### src/rtl/vga_pkg.sv
// Shared types and constants for the VGA frame engine.
//   mode_e       : pattern select encoding (image, bars, checkerboard, grey)
//   rgb_t        : per-channel on/off flags, expanded to full width by the engine
//   Bar*         : the eight colour-bar colours, left to right
//   Def*         : 640x480@60 timing defaults
package vga_pkg;

  typedef enum logic [1:0] {
    ModeImage   = 2'd0,
    ModeBars    = 2'd1,
    ModeChecker = 2'd2,
    ModeGrey    = 2'd3
  } mode_e;

  typedef struct packed {
    logic r;
    logic g;
    logic b;
  } rgb_t;

  localparam rgb_t BarWhite   = rgb_t'(3'b111);
  localparam rgb_t BarYellow  = rgb_t'(3'b110);
  localparam rgb_t BarCyan    = rgb_t'(3'b011);
  localparam rgb_t BarGreen   = rgb_t'(3'b010);
  localparam rgb_t BarMagenta = rgb_t'(3'b101);
  localparam rgb_t BarRed     = rgb_t'(3'b100);
  localparam rgb_t BarBlue    = rgb_t'(3'b001);
  localparam rgb_t BarBlack   = rgb_t'(3'b000);

  localparam int unsigned DefHActive = 640;
  localparam int unsigned DefHFp     = 16;
  localparam int unsigned DefHSync   = 96;
  localparam int unsigned DefHBp     = 48;
  localparam int unsigned DefVActive = 480;
  localparam int unsigned DefVFp     = 10;
  localparam int unsigned DefVSync   = 2;
  localparam int unsigned DefVBp     = 33;

  function automatic rgb_t bar_colour(input logic [2:0] idx);
    case (idx)
      3'd0:    return BarWhite;
      3'd1:    return BarYellow;
      3'd2:    return BarCyan;
      3'd3:    return BarGreen;
      3'd4:    return BarMagenta;
      3'd5:    return BarRed;
      3'd6:    return BarBlue;
      default: return BarBlack;
    endcase
  endfunction

endpackage

### src/rtl/vga_timing_counter.sv
// Horizontal/vertical raster counters with raw (undelayed) sync and visible flags.
//   clk, reset         : pixel clock, synchronous active-high reset
//   h, v               : current raster position
//   hsync_act/vsync_act: high while inside the sync pulse (polarity applied later)
//   visible            : high inside the active picture
module vga_timing_counter import vga_pkg::*; #(
  parameter int unsigned H_ACTIVE = DefHActive,
  parameter int unsigned H_FP     = DefHFp,
  parameter int unsigned H_SYNC   = DefHSync,
  parameter int unsigned H_BP     = DefHBp,
  parameter int unsigned V_ACTIVE = DefVActive,
  parameter int unsigned V_FP     = DefVFp,
  parameter int unsigned V_SYNC   = DefVSync,
  parameter int unsigned V_BP     = DefVBp,
  parameter int unsigned HW       = 10,
  parameter int unsigned VW       = 10
) (
  input  logic          clk,
  input  logic          reset,
  output logic [HW-1:0] h,
  output logic [VW-1:0] v,
  output logic          hsync_act,
  output logic          vsync_act,
  output logic          visible
);

  localparam int unsigned HTotal = H_ACTIVE + H_FP + H_SYNC + H_BP;
  localparam int unsigned VTotal = V_ACTIVE + V_FP + V_SYNC + V_BP;

  logic [HW-1:0] h_q;
  logic [VW-1:0] v_q;
  logic [31:0]   h32, v32;

  // Compare at 32 bits so totals that are exact powers of two cannot alias.
  assign h32 = 32'(h_q);
  assign v32 = 32'(v_q);

  always_ff @(posedge clk) begin
    if (reset) begin
      h_q <= '0;
      v_q <= '0;
    end else if (h32 == HTotal - 1) begin
      h_q <= '0;
      v_q <= (v32 == VTotal - 1) ? '0 : v_q + 1'b1;
    end else begin
      h_q <= h_q + 1'b1;
    end
  end

  assign h         = h_q;
  assign v         = v_q;
  assign hsync_act = (h32 >= H_ACTIVE + H_FP) && (h32 < H_ACTIVE + H_FP + H_SYNC);
  assign vsync_act = (v32 >= V_ACTIVE + V_FP) && (v32 < V_ACTIVE + V_FP + V_SYNC);
  assign visible   = (h32 < H_ACTIVE) && (v32 < V_ACTIVE);

endmodule

### src/rtl/vga_frame_engine.sv
// VGA frame engine: raster timing, ROM image fetch with pixel replication, test patterns.
//   clk, reset          : pixel clock, synchronous active-high reset
//   mode                : pattern select, sampled at raster (0,0)
//   rom_addr / rom_data : greyscale image ROM, data valid ROM_LAT cycles after address
//   vga_r/g/b           : colour channels, zero outside the visible area
//   hsync, vsync        : sync outputs, asserted level SYNC_POL
//   frame_start         : one-cycle pulse alongside pixel (0,0)
// All outputs trail the raster counters by 1+ROM_LAT cycles.
module vga_frame_engine import vga_pkg::*; #(
  parameter int unsigned H_ACTIVE = DefHActive,
  parameter int unsigned H_FP     = DefHFp,
  parameter int unsigned H_SYNC   = DefHSync,
  parameter int unsigned H_BP     = DefHBp,
  parameter int unsigned V_ACTIVE = DefVActive,
  parameter int unsigned V_FP     = DefVFp,
  parameter int unsigned V_SYNC   = DefVSync,
  parameter int unsigned V_BP     = DefVBp,
  parameter int unsigned IMG_W    = 160,
  parameter int unsigned IMG_H    = 120,
  parameter int unsigned SCALE    = 4,
  parameter int unsigned PIX_W    = 4,
  parameter int unsigned ROM_LAT  = 1,
  parameter int unsigned SYNC_POL = 0
) (
  input  logic                             clk,
  input  logic                             reset,
  input  logic [1:0]                       mode,
  output logic [$clog2(IMG_W*IMG_H)-1:0]   rom_addr,
  input  logic [PIX_W-1:0]                 rom_data,
  output logic [PIX_W-1:0]                 vga_r,
  output logic [PIX_W-1:0]                 vga_g,
  output logic [PIX_W-1:0]                 vga_b,
  output logic                             hsync,
  output logic                             vsync,
  output logic                             frame_start
);

  localparam int unsigned AW      = $clog2(IMG_W * IMG_H);
  localparam int unsigned HW      = $clog2(H_ACTIVE + H_FP + H_SYNC + H_BP);
  localparam int unsigned VW      = $clog2(V_ACTIVE + V_FP + V_SYNC + V_BP);
  localparam int unsigned ScaleSh = $clog2(SCALE);
  localparam int unsigned BarW    = H_ACTIVE / 8;
  localparam logic        SyncPol = (SYNC_POL != 0);

  if (!(SCALE == 1 || SCALE == 2 || SCALE == 4 || SCALE == 8)) begin : g_bad_scale
    $error("SCALE must be 1, 2, 4 or 8");
  end
  if (ROM_LAT < 1 || ROM_LAT > 3) begin : g_bad_rom_lat
    $error("ROM_LAT must be in 1..3");
  end
  if (IMG_W * SCALE > H_ACTIVE || IMG_H * SCALE > V_ACTIVE) begin : g_bad_img
    $error("scaled image does not fit the active area");
  end
  if (H_ACTIVE % 8 != 0) begin : g_bad_hactive
    $error("H_ACTIVE must be a multiple of 8");
  end

  logic [HW-1:0] h;
  logic [VW-1:0] v;
  logic          hsync_act, vsync_act, visible;

  vga_timing_counter #(
    .H_ACTIVE (H_ACTIVE),
    .H_FP     (H_FP),
    .H_SYNC   (H_SYNC),
    .H_BP     (H_BP),
    .V_ACTIVE (V_ACTIVE),
    .V_FP     (V_FP),
    .V_SYNC   (V_SYNC),
    .V_BP     (V_BP),
    .HW       (HW),
    .VW       (VW)
  ) u_timing (
    .clk       (clk),
    .reset     (reset),
    .h         (h),
    .v         (v),
    .hsync_act (hsync_act),
    .vsync_act (vsync_act),
    .visible   (visible)
  );

  logic [31:0] h32, v32;
  logic        first_px, in_img;
  mode_e       mode_q, mode_eff;

  assign h32      = 32'(h);
  assign v32      = 32'(v);
  assign first_px = (h32 == 0) && (v32 == 0);
  assign in_img   = (h32 < IMG_W * SCALE) && (v32 < IMG_H * SCALE);
  // Pixel (0,0) already uses the mode being sampled, so a frame never mixes modes.
  assign mode_eff = first_px ? mode_e'(mode) : mode_q;

  always_ff @(posedge clk) begin
    if (reset) begin
      mode_q <= ModeImage;
    end else if (first_px) begin
      mode_q <= mode_e'(mode);
    end
  end

  // Stage-1 pattern generation; image pixels are filled in from rom_data at the output.
  logic [3*PIX_W-1:0] pat_d;
  logic [PIX_W-1:0]   grey;
  logic               use_rom_d;
  rgb_t               bar;

  always_comb begin
    pat_d     = '0;
    use_rom_d = 1'b0;
    bar       = BarBlack;
    grey      = '0;
    grey[PIX_W-1] = 1'b1;
    case (mode_eff)
      ModeImage: use_rom_d = in_img;
      ModeBars: begin
        bar   = bar_colour(3'(h32 / BarW));
        pat_d = {{PIX_W{bar.r}}, {PIX_W{bar.g}}, {PIX_W{bar.b}}};
      end
      ModeChecker: pat_d = {(3 * PIX_W){~(h32[5] ^ v32[5])}};
      ModeGrey:    pat_d = {3{grey}};
      default:     pat_d = '0;
    endcase
  end

  // Index 0 is loaded alongside rom_addr; index ROM_LAT lines up with rom_data.
  logic [ROM_LAT:0]   vis_p, rom_p, hs_p, vs_p, fs_p;
  logic [3*PIX_W-1:0] pat_p [ROM_LAT+1];

  always_ff @(posedge clk) begin
    if (reset) begin
      rom_addr <= '0;
      vis_p    <= '0;
      rom_p    <= '0;
      hs_p     <= '0;
      vs_p     <= '0;
      fs_p     <= '0;
      for (int i = 0; i <= int'(ROM_LAT); i++) pat_p[i] <= '0;
    end else begin
      rom_addr <= in_img ? AW'((v32 >> ScaleSh) * IMG_W + (h32 >> ScaleSh)) : '0;
      vis_p    <= {vis_p[ROM_LAT-1:0], visible};
      rom_p    <= {rom_p[ROM_LAT-1:0], use_rom_d};
      hs_p     <= {hs_p[ROM_LAT-1:0], hsync_act};
      vs_p     <= {vs_p[ROM_LAT-1:0], vsync_act};
      fs_p     <= {fs_p[ROM_LAT-1:0], first_px};
      pat_p[0] <= pat_d;
      for (int i = 1; i <= int'(ROM_LAT); i++) pat_p[i] <= pat_p[i-1];
    end
  end

  always_comb begin
    {vga_r, vga_g, vga_b} = '0;
    if (vis_p[ROM_LAT]) begin
      if (rom_p[ROM_LAT]) begin
        {vga_r, vga_g, vga_b} = {3{rom_data}};
      end else begin
        {vga_r, vga_g, vga_b} = pat_p[ROM_LAT];
      end
    end
  end

  assign hsync       = hs_p[ROM_LAT] ? SyncPol : ~SyncPol;
  assign vsync       = vs_p[ROM_LAT] ? SyncPol : ~SyncPol;
  assign frame_start = fs_p[ROM_LAT];

endmodule

### config.mk
export PLATFORM = ihp-sg13g2
export DESIGN_NAME = vga_frame_engine
export DESIGN_NICKNAME = d
export VERILOG_FILES = /design/src/rtl/vga_pkg.sv /design/src/rtl/vga_timing_counter.sv /design/src/rtl/vga_frame_engine.sv
export SDC_FILE = /design/constraint.sdc
export NUM_CORES = 1
export LEC_CHECK = 0
export BUFFER_PORTS_ARGS = -buffer_cell sg13g2_buf_2
export CAP_MARGIN = 15
export CORE_AREA = 20 20 181 200
export CTS_CLUSTER_DIAMETER = 40
export DETAILED_ROUTE_END_ITERATION = 16
export DIE_AREA = 0 0 201 220
export HOLD_SLACK_MARGIN = 0.15
export SYNTH_ARGS = -nofsm -noshare
export SYNTH_HDL_FRONTEND = slang
export SYNTH_SLANG_ARGS = --single-unit
### constraint.sdc
create_clock -name clk -period 2.1 [get_ports clk]
set_input_delay 0.105 -clock clk [delete_from_list [all_inputs] [get_ports clk]]
set_output_delay 0.105 -clock clk [all_outputs]
set_load 0.005 [all_outputs]
==> out/metrics.yaml, run 1 <==
setup_violations: 0
r2r_setup_slack_ps: 440
fin_nets: 537
critPathBufInv: 2
slew_viol_final: 0
antenna_cells: 0
routed_wl_um: 11370
holdWs_ps: 255.4
yosys_warnings: 1
max_slew_margin_pct: 85.21
cts_resized: 0
cts_num_sinks: 59
violations: "fanout limit"
rows: 46
internal_power_mw: 2.769
clockBufferDepth: 2
grt_max_degree: 17
htreeDepth: 4
min-delay-start: "pat_p[0][11]$_SDFF_PP0_"
synth_cell_type_count: 32
grtUsageTotal_pct: 3.507
fin_crit_sh_pct: 79.08
crit_path_max_incr_delay_ps: 280
fin_ws_ps: 439.2
whs_path_depth: 1
hold_buffers: 3
die_h_um: 220
drive_gt1_share_pct: 11.09
start_util_pct: 23.06
netlist.area_leader.share_pct: 44.84
cp_max_fo: 8
combPwrFrac_pct: 3.4
grt_pass1_vias: 2955
yosysSeqAreaShare_pct: 44.84
clock_skew_ps: 5.082
place.gp.congestion: 0.4565
outcome: "finished, violations left"
reg2reg_to: "rom_addr[14]$_SDFF_PP0_"
stdcell_area_um2: 7873
worstMarginPinSlew_ps: 370.8
worstSetupPathType: "reg -> reg"
postCtsSetupRepairBufs: 0
vias_per_cell: 5.626
p_switching_mw: 0.4935
drv_fanout: 1
final-hold-violation-count: 0
cap_violations: 0
place_ws_ps: 460.5
cp_cell_sequence: "buf_1 -> buf_1 -> or2_1 -> a21o_1 -> a221oi_1 -> or4_1 -> or3_1 -> a21oi_1"
numCtsBuffers: 17
nWellTaps: 0
initialDrtViolationCount: 155
register_area_um2: 2890
detail-route-antenna-nets: 0
seqPwrFrac_pct: 48.5
drt-pass1-iter-count: 4
rsz0062_at_grt: "no"
wl_per_cell_um: 21.37
ys_ff_latch: 59
clkTransAtPathRegs_ps: 30
required_ps: 2270
fill_cells: 1912
port_buffers: 37
r2r-start: "u_timing.v[3]$_SDFFE_PP0P_"
antenna_found_initial: 0
mostFrequentLayoutCells: "59 x dfrbpq_1, 59 x tiehi, 44 x nor2_1, 40 x buf_2, 34 x buf_1"
grt_pass1_wl_um: 17860
io_pins: 38
drc: 0
ctsRootBufferMaster: "buf_8"
slowest_stage: "or4_1"
clk_latency_ps: 290
share_clk_of_total_power_pct: 48.1
startpoint: "u_timing.v[3]$_SDFFE_PP0P_"
vias: 2993
dp_hpwl_um: 8734
final_util_pct: 28.16
stdcell_count: 532
area_growth_pct: 22.12
p_sw_share_pct: 15.12
syn_area_um2: 6447
dieArea_um2: 44220
hold_end: "pat_p[0][23]$_SDFF_PP0_"
period_needed_ps: 1661
dpl-instance-area_um2: 7047
core-area_um2: 27960
p_leak_nw: 1287
synth_top_cell_by_area: "dfrbpq_1"
power_density_nw_per_um2: 414.6
max_freq_mhz: 602.1
crit_top_cell: "buf_1"
vdd_drop_max_v: 0.004767
setup_tns_ps: 0
multi_input_comb_area_um2: 3037
power_mw: 3.264
critPathArrivalTime_ps: 1830
endpoint_kind: "flip-flop"
die_w_um: 201
syn_area_per_cell_um2: 15.80
synthCells: 408
hold_class: "reg -> reg"
synth_area_leaders: "dfrbpq_1 45%, xnor2_1 5.6%, nor2_1 5.0%"
startpoint_type: "flip-flop"
grt_overflow_total: 0
r2r.worst_path.cells: 8
dpl.cell_count: 507
crit_family: "simple AND/OR/NAND/NOR gates"
cts_tree: "done"
[Yosys cell counts]
cell type,number
mux2_1,6
dfrbpq_1,59
nand3b_1,7
or2_1,9
nor2b_1,18
buf_2,8
nand3_1,11
nor4_1,7
a21o_1,7
xor2_1,10
o21ai_1,27
a221oi_1,11
nand2_1,24
nand4_1,4
buf_1,12
inv_1,15
or3_1,2
a21oi_1,28
buf_8,9
and4_1,2
nand2b_1,12
tiehi,1
and3_1,7
nor3_2,1
and2_1,22
nor3_1,11
nor2_1,44
buf_4,4
nand2_2,1
xnor2_1,25
or4_1,1
a22oi_1,3
[routing by layer]
layer   track usage, %  wire, um  up-vias
Metal5               0         0        -
Metal4         0.02975       307        0
Metal3           5.284      4716       54
Metal2           9.095      6344     1333
Metal1               -         -     1606
[registers in the layout, indices dropped and copies added, names as in the netlist]
register    cells
vis_p           2
u_timing.h     10
u_timing.v     10
mode_q          2
rom_addr       15
fs_p            2
pat_p          12
rom_p           2
hs_p            2
vs_p            2
[kinds of logic (layout without fill, tap and decap cells)]
logic type | count (synthesis) | in the layout | synth area share, %
and+or+nand+nor | 183 | 183 | 25.44
DFF | 59 | 59 | 44.84
other | 1 | 59 | 0.1126
xor gates and xnor gates | 35 | 35 | 7.881
AOI/OAI and AO/OA | 76 | 76 | 12.10
muxes | 6 | 6 | 1.689
buffers and inverters | 48 | 114 | 7.937
[layout make-up]
class	instances	area share, %
Inverter	15	1.037
Multi-Input combinational cell	300	38.58
Clock buffer	17	9.518
Sequential cell	59	36.71
Timing Repair Buffer	77	8.366
Clock inverter	5	0.3457
Tie cell	59	5.439
[worst max path at each step]
stage	depth (start not counted)	slack, ps	to
floorplan	8	850	pat_p[0][2]$_SDFF_PP0_
global placement	8	460	rom_addr[9]$_SDFF_PP0_
detailed placement	8	460	pat_p[0][9]$_SDFF_PP0_
CTS	8	450	pat_p[0][9]$_SDFF_PP0_
global route	8	290	rom_addr[9]$_SDFF_PP0_
finish	8	440	rom_addr[14]$_SDFF_PP0_
[power by group through the flow]
stage	registers [mW]	logic (mW)	clock network [mW]
2_1_floorplan	1.59	0.0845	0
3_3_place_gp	1.60	0.105	0
3_5_place_dp	1.60	0.107	0
4_1_cts	1.58	0.111	1.60
5_1_grt	1.59	0.124	1.64
6_report	1.58	0.111	1.57
(Power assumes the default switching activity.)
==> run 2: changes to the inputs <==
==> constraint.sdc (replaced) <==
create_clock -name clk -period 1.61 [get_ports clk]
set_input_delay 0.0805 -clock clk [delete_from_list [all_inputs] [get_ports clk]]
set_output_delay 0.0805 -clock clk [all_outputs]
set_load 0.005 [all_outputs]
==> out/metrics.yaml, run 2 (synthesis results as in run 1) <==
outcome: "finished, violations left"
violations: "fanout limit"
reg2reg_to: "rom_addr[14]$_SDFF_PP0_"
fin_nets: 552  # +2.8%
htreeDepth: 4  # unchanged
period_needed_ps: 1473  # -187.9 ps
max_slew_margin_pct: 90.67  # +5.5 points
detail-route-antenna-nets: 0  # unchanged
grt_overflow_total: 0  # unchanged
grt_pass1_vias: 2945  # -0.34%
fin_crit_sh_pct: 91.48  # +12 points
whs_path_depth: 1  # unchanged
min-delay-start: "vs_p[0]$_SDFF_PP0_"
top_regs: "rom_addr x15, pat_p x12"
grtUsageTotal_pct: 3.596  # +0.088 points
largest-register: "rom_addr"
die_w_um: 201  # unchanged
required_ps: 1770  # -500 ps
rsz0062_at_grt: "no"
clkTransAtPathRegs_ps: 30  # about the same
drv_fanout: 1  # unchanged
drive_gt1_share_pct: 11.88  # +0.79 points
io_pins: 38  # unchanged
mostFrequentLayoutCells: "59 x dfrbpq_1, 59 x tiehi, 44 x nor2_1, 44 x buf_1, 43 x buf_2"
grt_pass1_wl_um: 18110  # +1.4%
rows: 46  # unchanged
slew_viol_final: 0  # unchanged
antenna_cells: 0  # unchanged
vias: 3045  # +1.7%
place_ws_ps: 105.9  # -354.6 ps
endpoint_kind: "flip-flop"
cts_num_sinks: 59  # unchanged
clockBufferDepth: 2  # unchanged
routed_wl_um: 11400  # +0.32%
clock_skew_ps: 7.333  # +2.251 ps
stdcell_area_um2: 8027  # +2.0%
p_leak_nw: 1285  # -0.21%
area_growth_pct: 24.51
dieArea_um2: 44220  # unchanged
die_h_um: 220  # unchanged
worstSetupPathType: "reg -> reg"
hold_class: "reg -> reg"
hold_end: "vs_p[1]$_SDFF_PP0_"
wl_per_cell_um: 20.85  # -2.4%
cap_violations: 0  # unchanged
setup_tns_ps: 0  # unchanged
vdd_drop_max_v: 0.003181  # -33%
fill_cells: 1896  # -0.84%
setup_violations: 0  # unchanged
r2r.worst_path.cells: 8  # unchanged
start_util_pct: 23.06  # unchanged
largest_register_ffs: 15  # unchanged
power_mw: 4.267  # +31%
ctsRootBufferMaster: "buf_8"
nWellTaps: 0  # unchanged
power_density_nw_per_um2: 531.5  # +28%
grt_max_degree: 17  # unchanged
port_buffers: 37  # unchanged
place.gp.congestion: 0.4564  # about the same
critPathArrivalTime_ps: 1640  # -190 ps
vias_per_cell: 5.567  # -1.1%
clk_latency_ps: 290  # about the same
dpl-instance-area_um2: 7189  # +2.0%
fin_ws_ps: 137.1  # -302.1 ps
r2r_setup_slack_ps: 140  # -300 ps
cts_tree: "done"
cp_max_fo: 8  # unchanged
core-area_um2: 27960  # unchanged
postCtsSetupRepairBufs: 0  # unchanged
drc: 0  # unchanged
final-hold-violation-count: 0  # unchanged
r2r-start: "u_timing.h[8]$_SDFF_PP0_"
startpoint_type: "flip-flop"
drt-pass1-iter-count: 4  # unchanged
dp_hpwl_um: 8706  # -0.33%
numCtsBuffers: 17  # unchanged
antenna_found_initial: 0  # unchanged
max_freq_mhz: 678.9  # +13%
initialDrtViolationCount: 167  # +7.7%
worstMarginPinSlew_ps: 234.0  # -136.9 ps
==> run 2: how the worst max path moves through the flow <==
stage | startpoint | to | slack (ps) | cells after the start
CTS | u_timing.h[7]$_SDFF_PP0_ | rom_addr[14]$_SDFF_PP0_ | 90 | 7
floorplan | u_timing.v[4]$_SDFFE_PP0P_ | pat_p[0][2]$_SDFF_PP0_ | 360 | 8
finish | u_timing.h[8]$_SDFF_PP0_ | rom_addr[14]$_SDFF_PP0_ | 140 | 8
global route | u_timing.h[9]$_SDFF_PP0_ | rom_addr[14]$_SDFF_PP0_ | 20 | 8
detailed placement | u_timing.v[2]$_SDFFE_PP0P_ | rom_addr[13]$_SDFF_PP0_ | 110 | 8
global placement | u_timing.v[2]$_SDFFE_PP0P_ | rom_addr[13]$_SDFF_PP0_ | 90 | 8
==> run 2: layout make-up <==
cell class	count	area, um^2	area share, %
inverters	15	81.65	1.017
tie cells	59	428.2	5.335
multi-input cells	300	3045	37.93
clock buffers	17	749.3	9.335
flip-flops and latches	59	2890	36.01
repair buffers	92	805.6	10.04
clock inverters	5	27.22	0.3391
==> run 2: timing repair <==
action | 4_1_cts | 5_1_grt
resized for setup | 0 | 4
hold endpoints to repair | 8 | 0
setup endpoints to repair | 0 | 3
hold buffers | 3 | 0
==> run 2: worst max-delay path, stage by stage, from the launching register on <==
cell and delay [ps]:
dfrbpq_1 220, buf_8 110, buf_1 120, a21oi_1 110, nor2_1 170, o21ai_1 130, or4_1 230, or3_1 180
a21oi_1 80
==> run 2: where the power goes <==
group	switching (mW)	total (mW)	internal (mW)
clock network	0.558	2.05	1.49
registers	0.0118	2.07	2.05
logic	0.0785	0.150	0.0711
total	0.648	4.27	3.62
==> run 2: per-stage QoR <==
stage	instances	hold WS [ps]	util, %
floorplan	466	211.0	-
global placement	522	247.5	25.71
detailed placement	522	248.6	25.71
CTS	547	234.8	28.66
global route	547	241.2	28.71
finish	547	250.4	28.71
==> run 2: metal layers <==
metal / wire length [um] / vias to the layer above / part of all wire (%) / GRT usage [%]
Metal2: 6096 / 1327 / 53 / 9.511
Metal3: 4682 / 81 / 41 / 5.292
Metal1: - / 1637 / - / -
Metal5: 0 / - / 0 / 0
Metal4: 626 / 0 / 5.5 / 0
==> run 3: changes to the inputs <==
--- a/config.mk
+++ b/config.mk
@@ -7,11 +7,15 @@
 export LEC_CHECK = 0
 export BUFFER_PORTS_ARGS = -buffer_cell sg13g2_buf_2
 export CAP_MARGIN = 15
+export CELL_PAD_IN_SITES_DETAIL_PLACEMENT = 1
+export CELL_PAD_IN_SITES_GLOBAL_PLACEMENT = 1
 export CORE_AREA = 20 20 181 200
 export CTS_CLUSTER_DIAMETER = 40
+export CTS_CLUSTER_SIZE = 7
 export DETAILED_ROUTE_END_ITERATION = 16
 export DIE_AREA = 0 0 201 220
 export HOLD_SLACK_MARGIN = 0.15
+export PLACE_DENSITY_LB_ADDON = 0.1
 export SYNTH_ARGS = -nofsm -noshare
 export SYNTH_HDL_FRONTEND = slang
 export SYNTH_SLANG_ARGS = --single-unit
==> constraint.sdc (replaced) <==
create_clock -name clk -period 1.61 [get_ports clk]
set_input_delay 0.0805 -clock clk [delete_from_list [all_inputs] [get_ports clk]]
set_output_delay 0.0805 -clock clk [all_outputs]
set_load 0.1 [all_outputs]
==> out/metrics.yaml, run 3 (synthesis results as in run 1) <==
metal3_wirelength_um: 6008  # +28%
stdcell_area_um2: 8085  # +0.72%
grtUsageTotal_pct: 4.566  # +0.97 points
largest-register: "rom_addr"
clkTransAtPathRegs_ps: 30  # about the same
startpoint: "u_timing.h[8]$_SDFF_PP0_"
wl_metal2_um: 8091  # +33%
clock_skew_ps: 6.238  # -1.095 ps
vias_per_cell: 5.477  # -1.6%
use_metal4_pct: 0  # unchanged
grt_pass1_vias: 3268  # +11%
cts_num_sinks: 59  # unchanged
mostFrequentLayoutCells: "59 x dfrbpq_1, 59 x tiehi, 48 x buf_1, 44 x buf_2, 43 x nor2_1"
antenna_found_initial: 0  # unchanged
rsz0062_at_grt: "no"
fill_cells: 2066  # +9.0%
drt-pass1-iter-count: 4  # unchanged
dieArea_um2: 44220  # unchanged
required_ps: 1780  # about the same
dpl-instance-area_um2: 7229  # +0.56%
critPathArrivalTime_ps: 1680  # +40 ps
cp_max_fo: 7  # -1
violations: "fanout limit"
rows: 46  # unchanged
setup_violations: 0  # unchanged
largest_register_ffs: 15  # unchanged
wl_metal4_um: 128  # -80%
endpoint_kind: "flip-flop"
drive_gt1_share_pct: 12.12  # +0.23 points
grt_pass1_wl_um: 22360  # +23%
clk_latency_ps: 290  # about the same
top_regs: "rom_addr x15, pat_p x12"
metal2_usage_pct: 12.04  # +2.5 points
drv_fanout: 1  # unchanged
drc: 0  # unchanged
worstMarginPinSlew_ps: 263.7  # +29.70 ps
gr-usage-metal3_pct: 6.750  # +1.5 points
clockBufferDepth: 2  # unchanged
numCtsBuffers: 17  # unchanged
endpoint: "pat_p[0][6]$_SDFF_PP0_"
fin_crit_sh_pct: 94.08  # +2.6 points
max_slew_margin_pct: 89.48  # -1.2 points
place.gp.congestion: 0.4531  # -0.72%
die_h_um: 220  # unchanged
die_w_um: 201  # unchanged
worstSetupPathType: "reg -> reg"
antenna_cells: 0  # unchanged
hold_class: "reg -> reg"
grt_max_degree: 17  # unchanged
port_buffers: 37  # unchanged
nWellTaps: 0  # unchanged
grt_overflow_total: 0  # unchanged
initialDrtViolationCount: 161  # -3.6%
startpoint_type: "flip-flop"
setup_tns_ps: 0  # unchanged
p_leak_nw: 1232  # -4.1%
period_needed_ps: 1515  # +41.82 ps
wl_per_cell_um: 25.73  # +23%
reg2reg_to: "pat_p[0][6]$_SDFF_PP0_"
outcome: "finished, violations left"
routed_wl_um: 14230  # +25%
vias: 3029  # -0.53%
r2r_setup_slack_ps: 100  # -40 ps
ctsRootBufferMaster: "buf_8"
start_util_pct: 23.06  # unchanged
fin_nets: 558  # +1.1%
area_growth_pct: 25.42
io_pins: 38  # unchanged
cap_violations: 0  # unchanged
power_density_nw_per_um2: 536.7  # +0.97%
htreeDepth: 4  # unchanged
dp_hpwl_um: 11390  # +31%
max_freq_mhz: 660.2  # -2.8%
vdd_drop_max_v: 0.02724  # +760%
r2r.worst_path.cells: 9  # +1
core-area_um2: 27960  # unchanged
detail-route-antenna-nets: 0  # unchanged
r2r-start: "u_timing.h[8]$_SDFF_PP0_"
final-hold-violation-count: 0  # unchanged
slew_viol_final: 0  # unchanged
grt-busiest-layer: "Metal2"
cts_tree: "done"
run 3: cell count changes in the layout (fill, tap and decap cells not counted):
cell | before | now
nor3_1 | 10 | 11
buf_8 | 3 | 4
nor3_2 | 2 | 1
nor2_1 | 44 | 43
buf_2 | 43 | 44
buf_1 | 44 | 48
nor2_2 | 0 | 1
run 3: how the worst min path moves through the flow:
stage | startpoint | to | slack [ps] | cells past startpoint
after floorplan | reset | vs_p[0]$_SDFF_PP0_ | 210 | 3
after global placement | fs_p[0]$_SDFF_PP0_ | fs_p[1]$_SDFF_PP0_ | 250 | 1
after detailed placement | pat_p[0][2]$_SDFF_PP0_ | pat_p[0][14]$_SDFF_PP0_ | 250 | 1
after CTS | vis_p[0]$_SDFF_PP0_ | vis_p[1]$_SDFF_PP0_ | 260 | 1
after global routing | pat_p[0][3]$_SDFF_PP0_ | pat_p[0][15]$_SDFF_PP0_ | 260 | 1
final | pat_p[0][7]$_SDFF_PP0_ | pat_p[0][19]$_SDFF_PP0_ | 250 | 1
run 3: layout make-up:
type                       instances  area (um^2)  area share [%]
clock inverter                     5        27.22          0.3366
sequential                        59         2890           35.75
timing repair buffer              98        867.3           10.73
clock buffer                      17        749.3           9.268
multi-input combinational        300         3041           37.61
tie                               59        428.2           5.296
inverter                          15        81.65           1.010
run 3: through the flow:
stage	hold slack, ps	power, mW	setup slack (ps)	utilization (%)	std cells
after CTS	255.4	4.384	49.15	28.81	552
after detailed placement	248.9	2.276	49.79	25.85	527
after global placement	250.5	2.275	13.36	25.85	527
after global routing	262.9	4.487	1.955	28.92	553
final	254.0	4.339	95.28	28.92	553
after floorplan	211.0	2.233	364.4	-	466
run 3: critical path, stage by stage (launching register included):
cell,delay (ps)
dfrbpq_1,240
buf_1,160
nor2_1,110
nand3_1,120
nor3_2,140
buf_8,110
mux2_1,190
buf_2,120
nand3b_1,120
a21oi_1,90
run 3: metal layers:
layer | vias up | part of all wire [%]
Metal1 | 1657 | -
Metal2 | 1348 | 57
Metal3 | 24 | 42
Metal4 | 0 | 0.90
Metal5 | - | 0
run 3: where the power goes:
part / total [mW] / internal, mW / switching (mW)
Clock: 2.07 / 1.49 / 0.574
Combinational: 0.205 / 0.0752 / 0.130
Sequential: 2.07 / 2.05 / 0.0123
Total: 4.34 / 3.62 / 0.716
run 3: timing repair:
item / in CTS / in global routing
setup endpoints to repair: 0 / 9
hold buffers: 3 / 0
setup buffers: 0 / 1
endpoints found under the hold margin: 10 / 0
gates resized for setup: 0 / 3
